`src/rtl/ltc2175_frame_align.sv`:
```
// ltc2175_frame_align
// Bring-up sequencer for the LTC2175 LVDS capture path, clocked in the divided
// capture domain. Pulses the BUFR clear, waits for the ISERDES to settle, then
// bitslips until the frame lane shows FRAME_PATTERN for MATCH_CNT consecutive
// words. Reports locked / fail to the host.
// Optional feature: define LTC2175_ALIGN_MONITOR_EN to enable the in-lock
// error monitor (ERR_LIMIT consecutive bad frame words trigger a relock).
module ltc2175_frame_align #(
    parameter int unsigned        FRAME_W       = 8,
    parameter logic [FRAME_W-1:0] FRAME_PATTERN = 8'hF0,
    parameter int unsigned        CLR_CYCLES    = 4,
    parameter int unsigned        SETTLE_CYCLES = 16,
    parameter int unsigned        MATCH_CNT     = 16,
    parameter int unsigned        MAX_SLIPS     = 8,
    parameter int unsigned        ERR_LIMIT     = 4
) (
    input  logic               clk,
    input  logic               rst_n,
    input  logic               start,
    input  logic [FRAME_W-1:0] frame_word,
    output logic               bufr_clr,
    output logic               bitslip,
    output logic               locked,
    output logic               fail,
    output logic [7:0]         slip_cnt,
    output logic [7:0]         relock_cnt
);

    typedef enum logic [2:0] {
        S_IDLE,
        S_CLR,
        S_SETTLE,
        S_CHECK,
        S_SLIP,
        S_LOCKED,
        S_FAIL
    } state_e;

    // One shared delay counter serves both the clear pulse and the settle wait.
    localparam int unsigned CNT_MAX = (CLR_CYCLES > SETTLE_CYCLES) ? CLR_CYCLES : SETTLE_CYCLES;
    localparam int unsigned CNT_W   = $clog2(CNT_MAX + 1);
    localparam int unsigned MATCH_W = $clog2(MATCH_CNT + 1);
    localparam int unsigned ERR_W   = $clog2(ERR_LIMIT + 1);

    localparam logic [CNT_W-1:0]   CLR_LAST    = CNT_W'(CLR_CYCLES - 1);
    localparam logic [CNT_W-1:0]   SETTLE_LAST = CNT_W'(SETTLE_CYCLES - 1);
    localparam logic [MATCH_W-1:0] MATCH_LAST  = MATCH_W'(MATCH_CNT - 1);
    localparam logic [7:0]         SLIP_LIMIT  = 8'(MAX_SLIPS);
`ifdef LTC2175_ALIGN_MONITOR_EN
    localparam logic [ERR_W-1:0]   ERR_LAST    = ERR_W'(ERR_LIMIT - 1);
`endif

    state_e             state, next_state;
    logic [FRAME_W-1:0] word_q;
    logic [CNT_W-1:0]   cnt, cnt_d;
    logic [MATCH_W-1:0] match_cnt, match_cnt_d;
    logic [ERR_W-1:0]   err_cnt, err_cnt_d;
    logic [7:0]         slip_cnt_d, relock_cnt_d;
    logic               bufr_clr_d, bitslip_d, locked_d, fail_d;
    logic               word_match;
    logic               slips_exhausted;

    function automatic logic [7:0] sat_inc(input logic [7:0] v);
        return (v == 8'hFF) ? v : v + 8'd1;
    endfunction

    // Compare against the registered frame word (one cycle of input latency).
    assign word_match      = (word_q == FRAME_PATTERN);
    assign slips_exhausted = (slip_cnt == SLIP_LIMIT);

    // State, datapath and output registers; every output comes straight from a flop.
    // NOTE: non-blocking assignments make every flop sample pre-edge values, and the
    // async reset drops bufr_clr/bitslip at once so no partial pulse outlives a reset.
    always_ff @(posedge clk or negedge rst_n) begin
        if (!rst_n) begin
            state      <= S_IDLE;
            word_q     <= '0;
            cnt        <= '0;
            match_cnt  <= '0;
            err_cnt    <= '0;
            slip_cnt   <= '0;
            relock_cnt <= '0;
            bufr_clr   <= 1'b0;
            bitslip    <= 1'b0;
            locked     <= 1'b0;
            fail       <= 1'b0;
        end else begin
            state      <= next_state;
            word_q     <= frame_word;
            cnt        <= cnt_d;
            match_cnt  <= match_cnt_d;
            err_cnt    <= err_cnt_d;
            slip_cnt   <= slip_cnt_d;
            relock_cnt <= relock_cnt_d;
            bufr_clr   <= bufr_clr_d;
            bitslip    <= bitslip_d;
            locked     <= locked_d;
            fail       <= fail_d;
        end
    end

    // Next-state selection; start overrides every other transition.
    // NOTE: next_state is defaulted before the case so no path infers a latch.
    always_comb begin
        next_state = state;
        if (start) begin
            next_state = S_CLR;
        end else begin
            case (state)
                S_IDLE:   next_state = S_IDLE;
                S_CLR:    if (cnt == CLR_LAST) next_state = S_SETTLE;
                S_SETTLE: if (cnt == SETTLE_LAST) next_state = S_CHECK;
                S_CHECK: begin
                    if (!word_match)                next_state = S_SLIP;
                    else if (match_cnt == MATCH_LAST) next_state = S_LOCKED;
                end
                S_SLIP:   next_state = slips_exhausted ? S_FAIL : S_SETTLE;
                S_LOCKED: begin
`ifdef LTC2175_ALIGN_MONITOR_EN
                    if (!word_match && err_cnt == ERR_LAST) next_state = S_SETTLE;
`endif
                end
                S_FAIL:   next_state = S_FAIL;
                default:  next_state = S_IDLE;
            endcase
        end
    end

    // Counter updates and next output values, registered above.
    always_comb begin
        cnt_d        = cnt;
        match_cnt_d  = match_cnt;
        err_cnt_d    = err_cnt;
        slip_cnt_d   = slip_cnt;
        relock_cnt_d = relock_cnt;
        bitslip_d    = 1'b0;
        bufr_clr_d   = (next_state == S_CLR);
        locked_d     = (next_state == S_LOCKED);
        fail_d       = (next_state == S_FAIL);
        if (start) begin
            cnt_d       = '0;
            match_cnt_d = '0;
            err_cnt_d   = '0;
            slip_cnt_d  = '0;
        end else begin
            case (state)
                S_CLR:    cnt_d = (cnt == CLR_LAST) ? '0 : cnt + CNT_W'(1);
                S_SETTLE: begin
                    cnt_d       = (cnt == SETTLE_LAST) ? '0 : cnt + CNT_W'(1);
                    match_cnt_d = '0;
                end
                S_CHECK: begin
                    err_cnt_d = '0;
                    if (word_match) match_cnt_d = match_cnt + MATCH_W'(1);
                end
                S_SLIP: begin
                    cnt_d = '0;
                    // The pulse lands in the first settle cycle, so it can never repeat back-to-back.
                    if (!slips_exhausted) begin
                        bitslip_d  = 1'b1;
                        slip_cnt_d = sat_inc(slip_cnt);
                    end
                end
                S_LOCKED: begin
`ifdef LTC2175_ALIGN_MONITOR_EN
                    if (word_match) begin
                        err_cnt_d = '0;
                    end else if (err_cnt == ERR_LAST) begin
                        err_cnt_d    = '0;
                        cnt_d        = '0;
                        slip_cnt_d   = '0;
                        relock_cnt_d = sat_inc(relock_cnt);
                    end else begin
                        err_cnt_d = err_cnt + ERR_W'(1);
                    end
`endif
                end
                default: ;
            endcase
        end
    end

endmodule

```
`config.mk`:
```
export PLATFORM = ihp-sg13g2
export DESIGN_NAME = ltc2175_frame_align
export DESIGN_NICKNAME = d
export VERILOG_FILES = /design/src/rtl/ltc2175_frame_align.sv
export SDC_FILE = /design/constraint.sdc
export NUM_CORES = 1
export LEC_CHECK = 0
export BUFFER_PORTS_ARGS = -buffer_cell sg13g2_buf_2
export CORE_ASPECT_RATIO = 1.75
export CORE_UTILIZATION = 41
export DETAILED_ROUTE_END_ITERATION = 8
export PLACE_DENSITY_LB_ADDON = 0.12
export RECOVER_POWER = 100
export SYNTH_ARGS = -nofsm -noshare
export SYNTH_HDL_FRONTEND = slang
export SYNTH_SLANG_ARGS = --single-unit
```
`constraint.sdc`:
```
create_clock -name clk -period 1.07 [get_ports clk]
set_input_delay 0.321 -clock clk [delete_from_list [all_inputs] [get_ports clk]]
set_output_delay 0.321 -clock clk [all_outputs]
set_load 0.02 [all_outputs]
```
# Yosys cells after proc, flatten, opt, wreduce, memory -nomap -nowiden
# Index checks and enable logic that the tools add are counted.
# op_classes
eq_ne	18
shift	0
div_mod_pow	0
muxes	21
magnitude_cmp	0
reduce_logical	5
bitwise	0
addsub	3
multipliers	0
# ops
operator	count
8-bit 2-to-1 mux	4
5-bit 2-to-1 mux	5
3-bit 2-to-1 mux	6
3-bit one-hot mux with 6 select lines	1
8-bit == test (second input constant)	2
3-bit == test (second input constant)	5
5-bit one-hot mux with 3 select lines	1
5-bit by 1-bit adder with 5-bit output (second input constant)	2
5-bit by 4-bit == test with 1-bit output (second input constant)	2
5-bit one-hot mux with 2 select lines	1
8-bit by 1-bit adder with 8-bit output (second input constant)	1
8-bit by 4-bit == test with 1-bit output (second input constant)	1
3-bit by 1-bit == test with 1-bit output (second input constant)	2
3-bit by 2-bit == test with 1-bit output (second input constant)	2
5-bit by 2-bit == test with 1-bit output (second input constant)	1
2-bit != test (second input constant)	2
4-bit nonzero test	1
1-bit 2-to-1 mux	3
3-bit != test (second input constant)	1
3-bit AND reduction	1
3-bit nonzero test	1
2-bit AND reduction	1
2-bit nonzero test	1
# totals
output_inout_bits	20
mem_bits_ro	0
register_bits	33
word_cells	56
in_bits	11
latch_bits	0
ram_bits	0
n_memories	0

# Depth between registers and ports, before layout
# Gate-level depths: netlist of run 1.
# depth
ltp_word	6
mapped_depth	6
ltp_nobuf	5

# Worst setup path before layout of run 1
# No wires, ideal clock.
# synth_timing
path_kind	reg2reg
startpoint	reg slip_cnt[0]
endpoint	reg slip_cnt[6]
slack_ns	-0.014
path_stages_with_launch	6
period_less_slack_ns	1.084
setup_ns	0.126
t_arrival_ns	0.958
t_required_ns	0.944
path_buffers	0
cell_sequence	dfrbpq_1 -> or4_1 -> nor4_2 -> nor2_1 -> and4_1 -> nor3_2
# synth_via
elab_chain_len	5
word_cells_on_any_way	10
cone_classes	add/sub (1); eq/ne (4); mux (4); reduce/logical (1)
# synth_rtl
element	line	source
start: declaration	25	output logic [7:0] slip_cnt,
start signal: assignment	93	slip_cnt <= slip_cnt_d;
8-bit by 1-bit adder with 8-bit output	64	return (v == 8'hFF) ? v : v + 8'd1;
8-bit 2-to-1 mux	64	
8-bit 2-to-1 mux	159	if (!slips_exhausted) begin
8-bit 2-to-1 mux	146	case (state)
8-bit 2-to-1 mux	140	if (start) begin
# Parallel ways exist; a longest one is shown, timed or not. The select of a mux whose other input is x is not followed.
# A chain may end at the register's enable or synchronous reset.

# Final worst setup path of run 1
# layout_timing
startpoint	reg slip_cnt[0]
endpoint	reg fail
# layout_via
elab_chain_len	5
# layout_rtl
element	line	source
8-bit by 4-bit == test with 1-bit output	69	assign slips_exhausted = (slip_cnt == SLIP_LIMIT);
3-bit 2-to-1 mux	117	S_SLIP: next_state = slips_exhausted ? S_FAIL : S_SETTLE;
3-bit one-hot mux with 6 select lines	109	case (state)
3-bit 2-to-1 mux	106	if (start) begin
3-bit == test	139	fail_d = (next_state == S_FAIL);
named net fail_d	59	logic bufr_clr_d, bitslip_d, locked_d, fail_d;
end signal: assignment	98	fail <= fail_d;
end: declaration	24	output logic fail,
# The timed path passes the listed nets, and every way through them passes these cells.

==> results of run 1 <==
-- worst max-delay path, cell delays in order, from the launching register on --
cell and delay [ns]:
dfrbpq_2 0.19, or4_1 0.23, nor4_2 0.14, buf_2 0.13, buf_1 0.08, o21ai_1 0.07
nor3_2 0.07
-- state kept, by name, indices dropped and copies added (netlist names) --
| signal | flops |
|---|---|
| match_cnt | 5 |
| word_q | 8 |
| bufr_clr | 1 |
| slip_cnt | 8 |
| locked | 1 |
| bitslip | 1 |
| state | 3 |
| fail | 1 |
| cnt | 5 |
-- cells by family (layout without fill, tap and decap cells) --
family | Yosys count | in the layout | synth area share (%)
XOR/XNOR | 5 | 5 | 2.33
flip-flops | 33 | 33 | 51.8
AO/OA/AOI/OAI | 30 | 30 | 9.77
AND/OR/NAND/NOR | 96 | 96 | 29.9
other | 1 | 8 | 0.233
buffers and inverters | 25 | 98 | 5.99
-- timing repair --
item	in CTS	in global routing
endpoints found under the setup margin	8	22
endpoints found under the hold margin	0	0
resized for setup	1	16
setup buffers	5	9
pin swaps	6	23
-- area by class of cell --
type,count,area share [%]
inverters,9,1.28
multi-input cells,131,35.1
flip-flops and latches,33,42.5
clock buffers,9,3.41
clock inverters,7,0.995
tie cells,8,1.52
repair buffers,73,15.3
-- layer usage --
metal,up-vias,wire [um]
Metal3,33,2200
Metal2,733,4230
Metal5,-,0
Metal1,833,-
Metal4,0,195
-- power by group --
part	switching, mW	internal (mW)
sequential	0.0531	1.79
combinational	0.299	0.195
clock	0.310	0.327
total	0.663	2.31
-- through the flow --
| step | instance area (um^2) | util [%] | hold slack (ns) | total power [mW] |
|---|---|---|---|---|
| floorplan | 3170 | - | 0.270 | 2.17 |
| global placement | 3520 | 47.6 | 0.280 | 2.30 |
| detailed placement | 3520 | 47.6 | 0.284 | 2.32 |
| CTS | 3730 | 50.4 | 0.168 | 2.97 |
| global route | 3830 | 51.7 | 0.149 | 3.10 |
| finish | 3830 | 51.7 | 0.183 | 2.97 |
-- synthesized netlist by cell type --
| library cell | n |
|---|---|
| tielo | 1 |
| dfrbpq_1 | 33 |
| nor3_1 | 14 |
| nand3_1 | 7 |
| a21oi_2 | 1 |
| or4_1 | 1 |
| a22oi_1 | 1 |
| nand4_1 | 8 |
| nor4_1 | 1 |
| nand3b_1 | 2 |
| nand2b_2 | 1 |
| a21o_1 | 1 |
| or3_1 | 2 |
| nor3_2 | 3 |
| a221oi_1 | 4 |
| buf_8 | 1 |
| o21ai_1 | 17 |
| xor2_1 | 3 |
| and3_1 | 1 |
| buf_2 | 3 |
| or2_1 | 3 |
| nand2b_1 | 3 |
| or3_2 | 1 |
| nor2_2 | 1 |
| and2_1 | 7 |
| inv_1 | 9 |
| buf_1 | 12 |
| nor2_1 | 15 |
| nor2b_1 | 5 |
| and4_1 | 4 |
| nand2_1 | 15 |
| nor4_2 | 1 |
| xnor2_1 | 2 |
| a21oi_1 | 6 |
| or4_2 | 1 |
-- path summary, 6_finish.rpt --
path / slack [ns] / endpoint / cells after the start / startpoint
max: 0.03 / fail$_DFF_PN0_ / 6 / slip_cnt[0]$_DFFE_PN0P_
min: 0.18 / word_q[6]$_DFF_PN0_ / 1 / frame_word[6]
max reg2reg: 0.03 / fail$_DFF_PN0_ / 6 / slip_cnt[0]$_DFFE_PN0P_
min reg2reg: 0.30 / match_cnt[4]$_DFFE_PN0P_ / 2 / match_cnt[4]$_DFFE_PN0P_
max in group asynchronous: 0.35 / match_cnt[3]$_DFFE_PN0P_ / 2 / rst_n
min in group asynchronous: 0.40 / slip_cnt[0]$_DFFE_PN0P_ / 1 / rst_n
==> tab_implementation.tex, run 1 <==
\begin{tabular}{lr}
\hline
Metric & Value \\
\hline
\multicolumn{2}{l}{\textbf{Placement}} \\
Placed wire-length estimate after detailed placement & 5080 um \\
Final weighted congestion in routability-driven placement & between 0.4 and 0.5 \\
I/O Buffers & 22 \\
Setup WS pre-CTS & -0.0325 ns \\
Total instance count after detailed placement & 240 \\
\multicolumn{2}{l}{\textbf{Final layout}} \\
Area of all sequential standard cells & around 1600 um\^{}2 \\
Footprint of the multi-input gates & about 1300 um\^{}2 \\
\# fillers & $\sim$460 \\
Most frequent cells in the layout & buf\_1, dfrbpq\_1, o21ai\_1, buf\_2, inv\_1 \\
Inserted Diodes & 0 \\
Signed area change from the synthesized netlist to the final layout & 22.7\% \\
Total Nets Final & 276 \\
Count of placed standard cells in the final layout, fillers left out & 270 \\
Fraction of final layout cells sized beyond drive strength 1 & between 15 and 20\% \\
Leading cell type in the layout, fill and taps excluded & buf\_1 \\
\multicolumn{2}{l}{\textbf{STA}} \\
Worst-margin pin slew & roughly 0.25 ns \\
Period minus WS final & $\sim$1.0 ns \\
Number of max-fanout violations in the final report & 0 \\
Setup repair after global routing missed its margin & true \\
Minimum setup slack in the final design & around 0.027 ns \\
Max transition margin & between 80\% and 90\% \\
Final sum of negative setup slack & 0 ns \\
Fraction of the cycle the final worst path needs & 97.5\% \\
Maximum clock rate & between 0.9 and 1 GHz \\
Clock skew after layout & between 0.003 and 0.004 ns \\
Final setup fails & 0 \\
Count of final hold-check violations & 0 \\
Max Transition Viols Final & 0 \\
\multicolumn{2}{l}{\textbf{Clock tree}} \\
Maximum clock insertion buffer count & 2 \\
Hold-fix buffers, CTS & 0 \\
Later-pin clock latency in the skew report & between 0.2 and 0.25 ns \\
TritonCTS clock tree & built \\
Root buffer selected by CTS & buf\_4 \\
Num CTS Buffers & 9 \\
CTS H-tree depth & 3 \\
CTS sink cnt & 33 \\
Clock edge transition at the registers on the reported setup and hold paths & 0.04 ns \\
\multicolumn{2}{l}{\textbf{Run status}} \\
Outcome & finished clean \\
\multicolumn{2}{l}{\textbf{Die}} \\
Die Outline Area & 15200 um\^{}2 \\
Die width & between 100 and 150 um \\
Placement row count & 30 \\
Tap cells & 0 \\
Die Height & roughly 150 um \\
I/O pin total & 31 \\
Core region area & $\sim$7400 um\^{}2 \\
Initial Util & roughly 42\% \\
\multicolumn{2}{l}{\textbf{Power and ir drop}} \\
Static power due to leakage & 235 nW \\
Cell area power density & between 700 and 800 nW/um\^{}2 \\
Worst ir drop on vdd & between 4 and 5 mV \\
\multicolumn{2}{l}{\textbf{Synth}} \\
Post-synthesis cell type count & 35 \\
Total of warnings raised by yosys & 1 \\
Number of register bits inferred by synthesis & 33 \\
Post-synthesis instance total & 190 \\
Cell taking the most area after synthesis & dfrbpq\_1 \\
Average instance area after synthesis & 16.4 um\^{}2 \\
Proportion of netlist area held by the largest area contributor & about half \\
Post-synthesis instance area & $\sim$3100 um\^{}2 \\
Synth top area cells & dfrbpq\_1, o21ai\_1, nor3\_1 \\
Share of the yosys chip area belonging to registers & between 50\% and 60\% \\
\multicolumn{2}{l}{\textbf{Setup path}} \\
Category of the critical setup timing path & reg -> reg \\
Highest net fanout along the worst path & 3 \\
Sort of element at the start of the critical path & register \\
Critical path data required time & between 1 and 1.5 ns \\
Data arrival, critical path & 1.14 ns \\
Endpoint kind of the worst setup timing path & register \\
\multicolumn{2}{l}{\textbf{Routing}} \\
Number of optimization iterations in the first detailed-route pass & 4 \\
DRC violation count after routing & 0 \\
Final routed wire length divided by cell count & approximately 25 um \\
DRC marker count from the first detailed-route iteration & about 110 \\
Wire length after detailed routing & 6630 um \\
Via density & around 5.9 \\
Total number of vias & roughly 1600 \\
Number of nets with antenna violations after routing & 0 \\
\multicolumn{2}{l}{\textbf{GRT}} \\
Remaining global-route overflow & 0 \\
Antenna violations before repair & 0 \\
Global-route Metal2 utilization & 20.2\% \\
Global-route usage over all layers & 6.26\% \\
Wire length of the first global-routing pass & $\sim$10000 um \\
Number of global-route vias before repair & roughly 1600 \\
Metal4 Resource Use GR & 0\% \\
Most congested layer reported by global routing & Metal2 \\
Global routing usage on Metal3 & 7.06\% \\
Largest net degree at the start of global routing & 9 \\
\multicolumn{2}{l}{\textbf{Hold path}} \\
Worst hold path type & in -> reg \\
\multicolumn{2}{l}{\textbf{Job}} \\
Max-cap violation count & 0 \\
\hline
\end{tabular}
(Power assumes the default switching activity.)
==> run 2, diff against run 1 <==
--- a/config.mk
+++ b/config.mk
@@ -6,7 +6,8 @@
 export NUM_CORES = 1
 export LEC_CHECK = 0
 export BUFFER_PORTS_ARGS = -buffer_cell sg13g2_buf_2
-export CORE_ASPECT_RATIO = 1.75
+export CAP_MARGIN = 0
+export CORE_MARGIN = 20
 export CORE_UTILIZATION = 41
 export DETAILED_ROUTE_END_ITERATION = 8
 export PLACE_DENSITY_LB_ADDON = 0.12
==> tab_implementation.tex, run 2 (synthesis results as in run 1) <==
\begin{tabular}{lr}
\hline
Metric & Value \\
\hline
\multicolumn{2}{l}{\textbf{Routing}} \\
DRC violation count after routing & 0 (unchanged) \\
Final routed wire length divided by cell count & 23.4 um (-4.9\%) \\
Via density & 5.95 (+0.49\%) \\
Number of optimization iterations in the first detailed-route pass & 4 (unchanged) \\
Number of nets with antenna violations after routing & 0 (unchanged) \\
DRC marker count from the first detailed-route iteration & 106 (-7.0\%) \\
Total number of vias & 1583 (-1.0\%) \\
Wire length after detailed routing & 6210 um (-6.3\%) \\
\multicolumn{2}{l}{\textbf{Clock tree}} \\
Clock edge transition at the registers on the reported setup and hold paths & 0.04 ns (about the same) \\
TritonCTS clock tree & built \\
Hold-fix buffers, CTS & 0 (unchanged) \\
CTS sink cnt & 33 (unchanged) \\
CTS H-tree depth & 3 (unchanged) \\
Num CTS Buffers & 9 (unchanged) \\
Root buffer selected by CTS & buf\_4 \\
Later-pin clock latency in the skew report & 0.22 ns (about the same) \\
Maximum clock insertion buffer count & 2 (unchanged) \\
\multicolumn{2}{l}{\textbf{GRT}} \\
Remaining global-route overflow & 0 (unchanged) \\
Number of global-route vias before repair & 1578 (-0.32\%) \\
Global-route usage over all layers & 5.50\% (-0.76 points) \\
Wire length of the first global-routing pass & 9670 um (-4.8\%) \\
Largest net degree at the start of global routing & 9 (unchanged) \\
Antenna violations before repair & 0 (unchanged) \\
\multicolumn{2}{l}{\textbf{STA}} \\
Period minus WS final & 1.03 ns (-0.00987 ns) \\
Maximum clock rate & 0.968 GHz (+0.96\%) \\
Count of final hold-check violations & 0 (unchanged) \\
Clock skew after layout & 0.00376 ns (+0.000115 ns) \\
Max Transition Viols Final & 0 (unchanged) \\
Fraction of the cycle the final worst path needs & 96.6\% (-0.92 points) \\
Max transition margin & 91.4\% (+1.4 points) \\
Setup repair after global routing missed its margin & true \\
Worst-margin pin slew & 0.215 ns (-0.0361 ns) \\
Minimum setup slack in the final design & 0.0365 ns (+0.00987 ns) \\
Number of max-fanout violations in the final report & 0 (unchanged) \\
Final setup fails & 0 (unchanged) \\
\multicolumn{2}{l}{\textbf{Setup path}} \\
Critical path data required time & 1.16 ns (about the same) \\
Sort of element at the start of the critical path & register \\
Data arrival, critical path & 1.12 ns (-0.02 ns) \\
Category of the critical setup timing path & reg -> reg \\
Highest net fanout along the worst path & 4 (+1) \\
Endpoint kind of the worst setup timing path & register \\
\multicolumn{2}{l}{\textbf{Run status}} \\
Outcome & finished clean \\
\multicolumn{2}{l}{\textbf{Die}} \\
Initial Util & 43.2\% (+1.0 points) \\
Placement row count & 22 (-27\%) \\
Die Height & 127 um (-15\%) \\
Die width & 127 um (+26\%) \\
Die Outline Area & 16200 um\^{}2 (+6.6\%) \\
Tap cells & 0 (unchanged) \\
Core region area & 7220 um\^{}2 (-2.4\%) \\
I/O pin total & 31 (unchanged) \\
\multicolumn{2}{l}{\textbf{Hold path}} \\
Worst hold path type & in -> reg \\
\multicolumn{2}{l}{\textbf{Placement}} \\
Setup WS pre-CTS & 0.00217 ns (+0.0347 ns) \\
Final weighted congestion in routability-driven placement & 0.535 (+7.0\%) \\
I/O Buffers & 22 (unchanged) \\
Placed wire-length estimate after detailed placement & 4670 um (-8.0\%) \\
\multicolumn{2}{l}{\textbf{Power and ir drop}} \\
Combinational power share & 17.5\% (+0.9 points) \\
Switching power & 0.660 mW (-0.46\%) \\
Clock network fraction of total power & 21.2\% (-0.2 points) \\
Design Power & 3.01 mW (+1.1\%) \\
Power share of the sequential group & 61.3\% (-0.6 points) \\
Proportion of total power due to net switching & 21.9\% (-0.34 points) \\
Internal Pwr Total & 2.35 mW (+1.5\%) \\
Static power due to leakage & 228 nW (-3.0\%) \\
Cell area power density & 785 nW/um\^{}2 (+1.0\%) \\
Worst ir drop on vdd & 7.71 mV (+66\%) \\
\multicolumn{2}{l}{\textbf{Final layout}} \\
Leading cell type in the layout, fill and taps excluded & buf\_1 \\
Fraction of final layout cells sized beyond drive strength 1 & 18.8\% (+1.0 points) \\
Signed area change from the synthesized netlist to the final layout & 22.7\% (about the same) \\
\# fillers & 428 (-6.8\%) \\
Inserted Diodes & 0 (unchanged) \\
Total Nets Final & 272 (-1.4\%) \\
Most frequent cells in the layout & buf\_1, dfrbpq\_1, buf\_2 \\
Top flop regs & slip\_cnt (8), word\_q (8) \\
\multicolumn{2}{l}{\textbf{Job}} \\
Max-cap violation count & 0 (unchanged) \\
\hline
\end{tabular}
-- run 2: final cells by class --
class / instances / area (um^2) / share of cell area, %
multi-input combinational: 131 / 1330 / 34.8
tie: 8 / 58.1 / 1.52
clock buffer: 9 / 131 / 3.41
inverter: 9 / 49.0 / 1.28
timing repair buffer: 69 / 601 / 15.7
sequential: 33 / 1620 / 42.3
clock inverter: 7 / 38.1 / 0.995
-- run 2: power groups by stage --
| stage | logic (mW) | clock network, mW | registers, mW |
|---|---|---|---|
| after floorplan | 0.323 | 0 | 1.85 |
| after global placement | 0.464 | 0 | 1.85 |
| after detailed placement | 0.473 | 0 | 1.85 |
| after CTS | 0.478 | 0.660 | 1.84 |
| after global routing | 0.584 | 0.711 | 1.85 |
| final | 0.526 | 0.637 | 1.84 |
-- run 2: per-stage QoR --
step                setup TNS (ns)  hold WS [ns]  utilization (%)  instances  area (um^2)
finish                           0         0.187             53.0        266         3830
global route                -0.148         0.159             53.0        266         3830
CTS                              0         0.175             51.7        261         3730
detailed placement               0         0.301             49.1        243         3550
global placement                 0         0.293             49.1        243         3550
floorplan                        0         0.270                -        197         3170
-- run 2: metal layers --
layer,routed length [um],track usage [%],vias up
Metal2,3280,14.1,724
Metal5,0,0,-
Metal3,2730,8.47,34
Metal1,-,-,825
Metal4,207,0.177,0
-- run 2: final timing paths --
path,cells after the start,slack (ns),start,to
max in group asynchronous,2,0.38,rst_n,cnt[0]$_DFFE_PN0P_
worst max-delay path,5,0.04,word_q[1]$_DFF_PN0_,match_cnt[2]$_DFFE_PN0P_
worst min register to register,2,0.31,match_cnt[4]$_DFFE_PN0P_,match_cnt[4]$_DFFE_PN0P_
worst max register to register,5,0.04,word_q[1]$_DFF_PN0_,match_cnt[2]$_DFFE_PN0P_
min in group asynchronous,1,0.40,rst_n,match_cnt[3]$_DFFE_PN0P_
worst min-delay path,1,0.19,frame_word[2],word_q[2]$_DFF_PN0_
-- run 2: worst max-delay path, stage by stage, from the launching register on --
cell and delay (ns):
dfrbpq_1 0.17, or4_2 0.27, nor3_2 0.14, nor3_2 0.08, nand2b_2 0.14, o21ai_1 0.11
-- run 2: repair_timing --
item,CTS,global route
pin swaps,3,12
setup buffers,2,5
endpoints found under the setup margin,4,15
gates resized for setup,0,18
==> run 3, diff against run 2 <==
--- a/config.mk
+++ b/config.mk
@@ -10,7 +10,7 @@
 export CORE_MARGIN = 20
 export CORE_UTILIZATION = 41
 export DETAILED_ROUTE_END_ITERATION = 8
-export PLACE_DENSITY_LB_ADDON = 0.12
+export PLACE_DENSITY_LB_ADDON = 0.15
 export RECOVER_POWER = 100
 export SYNTH_ARGS = -nofsm -noshare
 export SYNTH_HDL_FRONTEND = slang
==> tab_implementation.tex, run 3 (synthesis results as in run 1) <==
\begin{tabular}{lr}
\hline
Metric & Value \\
\hline
\multicolumn{2}{l}{\textbf{Die}} \\
Die Outline Area & 16200 um\^{}2 (unchanged) \\
Core region area & 7220 um\^{}2 (unchanged) \\
Die width & 127 um (unchanged) \\
Placement row count & 22 (unchanged) \\
Initial Util & 43.2\% (unchanged) \\
Die Height & 127 um (unchanged) \\
Tap cells & 0 (unchanged) \\
I/O pin total & 31 (unchanged) \\
\multicolumn{2}{l}{\textbf{STA}} \\
Fraction of the cycle the final worst path needs & 98.6\% (+2.0 points) \\
Count of final hold-check violations & 0 (unchanged) \\
Clock skew after layout & 0.00744 ns (+0.00368 ns) \\
Max Transition Viols Final & 0 (unchanged) \\
Number of max-fanout violations in the final report & 0 (unchanged) \\
Maximum clock rate & 0.948 GHz (-2.1\%) \\
Period minus WS final & 1.06 ns (+0.0217 ns) \\
Worst-margin pin slew & 0.227 ns (+0.0115 ns) \\
Setup repair after global routing missed its margin & true \\
Post-Route Hold Slack & 0.183 ns (-0.00437 ns) \\
Final sum of negative setup slack & 0 ns (unchanged) \\
Minimum setup slack in the final design & 0.0147 ns (-0.0217 ns) \\
Max transition margin & 91.0\% (-0.46 points) \\
Final setup fails & 0 (unchanged) \\
\multicolumn{2}{l}{\textbf{Final layout}} \\
Post-route cell area & 3760 um\^{}2 (-1.8\%) \\
Inserted Diodes & 0 (unchanged) \\
Top flop regs & slip\_cnt (8), word\_q (8) \\
Fraction of final layout cells sized beyond drive strength 1 & 20.0\% (+1.2 points) \\
Signed area change from the synthesized netlist to the final layout & 20.5\% \\
Most frequent cells in the layout & buf\_1, dfrbpq\_1, buf\_2 \\
Leading cell type in the layout, fill and taps excluded & buf\_1 \\
Count of placed standard cells in the final layout, fillers left out & 260 (-2.3\%) \\
Total Nets Final & 266 (-2.2\%) \\
Final cell utilization of the core & 52.0\% (-0.98 points) \\
\multicolumn{2}{l}{\textbf{Setup path}} \\
Sort of element at the start of the critical path & register \\
Longest individual stage delay on the worst path & 0.28 ns (about the same) \\
Worst setup path startpoint & word\_q[2]\$\_DFF\_PN0\_ \\
Critical path data required time & 1.17 ns (about the same) \\
Worst reg-to-reg setup slack & 0.01 ns (-0.02 ns) \\
Highest net fanout along the worst path & 3 (-1) \\
Endpoint kind of the worst setup timing path & register \\
Cells along the critical path & or4\_2 -> nor3\_2 -> nor3\_2 -> buf\_2 -> o21ai\_1 -> o21ai\_1 \\
Slowest stage cell on the critical path & or4\_2 \\
Data arrival, critical path & 1.16 ns (+0.04 ns) \\
Launch point of the worst reg-to-reg path & word\_q[2]\$\_DFF\_PN0\_ \\
Category of the critical setup timing path & reg -> reg \\
\multicolumn{2}{l}{\textbf{GRT}} \\
Number of global-route vias before repair & 1516 (-3.9\%) \\
Wire length of the first global-routing pass & 9060 um (-6.3\%) \\
Largest net degree at the start of global routing & 9 (unchanged) \\
Global-route usage over all layers & 5.22\% (-0.28 points) \\
Antenna violations before repair & 0 (unchanged) \\
Remaining global-route overflow & 0 (unchanged) \\
\multicolumn{2}{l}{\textbf{Routing}} \\
DRC violation count after routing & 0 (unchanged) \\
Total number of vias & 1560 (-1.5\%) \\
Number of optimization iterations in the first detailed-route pass & 4 (unchanged) \\
Via density & 6.00 (+0.82\%) \\
Routed length on Metal3 & 2720 um (-0.40\%) \\
Final routed wire length divided by cell count & 22.6 um (-3.4\%) \\
DRC marker count from the first detailed-route iteration & 105 (-0.94\%) \\
Metal4 WL post-DR & 254 um (+23\%) \\
Routed length on Metal2 & 2900 um (-12\%) \\
Highest metal used & Metal4 \\
Wire length after detailed routing & 5870 um (-5.5\%) \\
Number of nets with antenna violations after routing & 0 (unchanged) \\
\multicolumn{2}{l}{\textbf{Clock tree}} \\
Clock edge transition at the registers on the reported setup and hold paths & 0.04 ns (about the same) \\
Maximum clock insertion buffer count & 2 (unchanged) \\
TritonCTS clock tree & built \\
Num CTS Buffers & 9 (unchanged) \\
CTS sink cnt & 33 (unchanged) \\
Later-pin clock latency in the skew report & 0.23 ns (about the same) \\
Root buffer selected by CTS & buf\_4 \\
CTS H-tree depth & 3 (unchanged) \\
Hold-fix buffers, CTS & 0 (unchanged) \\
\multicolumn{2}{l}{\textbf{Run status}} \\
Outcome & finished clean \\
\multicolumn{2}{l}{\textbf{Power and ir drop}} \\
Switching power & 0.649 mW (-1.6\%) \\
Static power due to leakage & 232 nW (+2.1\%) \\
Combinational power share & 16.5\% (-1.0 points) \\
Design Power & 2.96 mW (-1.5\%) \\
Proportion of total power due to net switching & 21.9\% (about the same) \\
Worst ir drop on vdd & 5.17 mV (-33\%) \\
Cell area power density & 787 nW/um\^{}2 (+0.31\%) \\
Power share of the sequential group & 62.3\% (+1.0 points) \\
Internal Pwr Total & 2.31 mW (-1.5\%) \\
Clock network fraction of total power & 21.3\% (about the same) \\
\multicolumn{2}{l}{\textbf{Job}} \\
Max-cap violation count & 0 (unchanged) \\
\multicolumn{2}{l}{\textbf{Placement}} \\
Final weighted congestion in routability-driven placement & 0.575 (+7.4\%) \\
Placed wire-length estimate after detailed placement & 4510 um (-3.5\%) \\
Total instance count after detailed placement & 238 (-2.1\%) \\
I/O Buffers & 22 (unchanged) \\
Cell area reported after detailed placement & 3510 um\^{}2 (-0.97\%) \\
Setup WS pre-CTS & -0.0127 ns (-0.0149 ns) \\
\multicolumn{2}{l}{\textbf{Hold path}} \\
Hold path startpoint & frame\_word[4] \\
Worst hold path type & in -> reg \\
\hline
\end{tabular}
==> run 3: cell count changes in the layout (fill, tap and decap cells not counted), moves of 2 or more <==
| cell | delta |
|---|---|
| buf_1 | -4 |
| buf_2 | +2 |
| buf_4 | -2 |
| buf_8 | -2 |
==> run 3: repair_timing <==
item                                    in CTS  in global routing
gates resized for setup                      0                 13
endpoints found under the setup margin       1                 13
pin swaps                                    1                 19
setup buffers                                0                  6
==> run 3: worst paths after layout <==
check                                                end  cells past startpoint
worst max-delay path            match_cnt[2]$_DFFE_PN0P_                      6
worst min-delay path                 word_q[4]$_DFF_PN0_                      1
worst max register to register  match_cnt[2]$_DFFE_PN0P_                      6
worst min register to register  match_cnt[4]$_DFFE_PN0P_                      2
max in group asynchronous             cnt[1]$_DFFE_PN0P_                      2
min in group asynchronous        slip_cnt[4]$_DFFE_PN0P_                      1
==> run 3: worst max-delay path, delay by kind of cell, from the launching register on <==
kind	cells	cell delay, ns
compound gates	2	0.17
buf+inv	1	0.09
flops	1	0.17
simple gates	3	0.50
==> run 3: metal layers <==
metal | up-vias | global-route usage [%]
Metal5 | - | 0
Metal3 | 48 | 8.96
Metal4 | 0 | 0.118
Metal1 | 810 | -
Metal2 | 702 | 12.2
==> run 3: area by class of cell <==
type,count,area [um^2]
repair buffers,63,513
fillers,418,3470
inverters,9,49.0
multi-input cells,131,1350
clock buffers,9,131
tie cells,8,58.1
clock inverters,7,38.1
flip-flops and latches,33,1620
==> run 3: power by group through the flow <==
stage                     Sequential (mW)  Clock (mW)  Combinational, mW
after CTS                            1.84       0.655              0.454
after floorplan                      1.85           0              0.323
after global routing                 1.85       0.717              0.533
after global placement               1.86           0              0.445
after detailed placement             1.86           0              0.451
final                                1.84       0.630              0.487
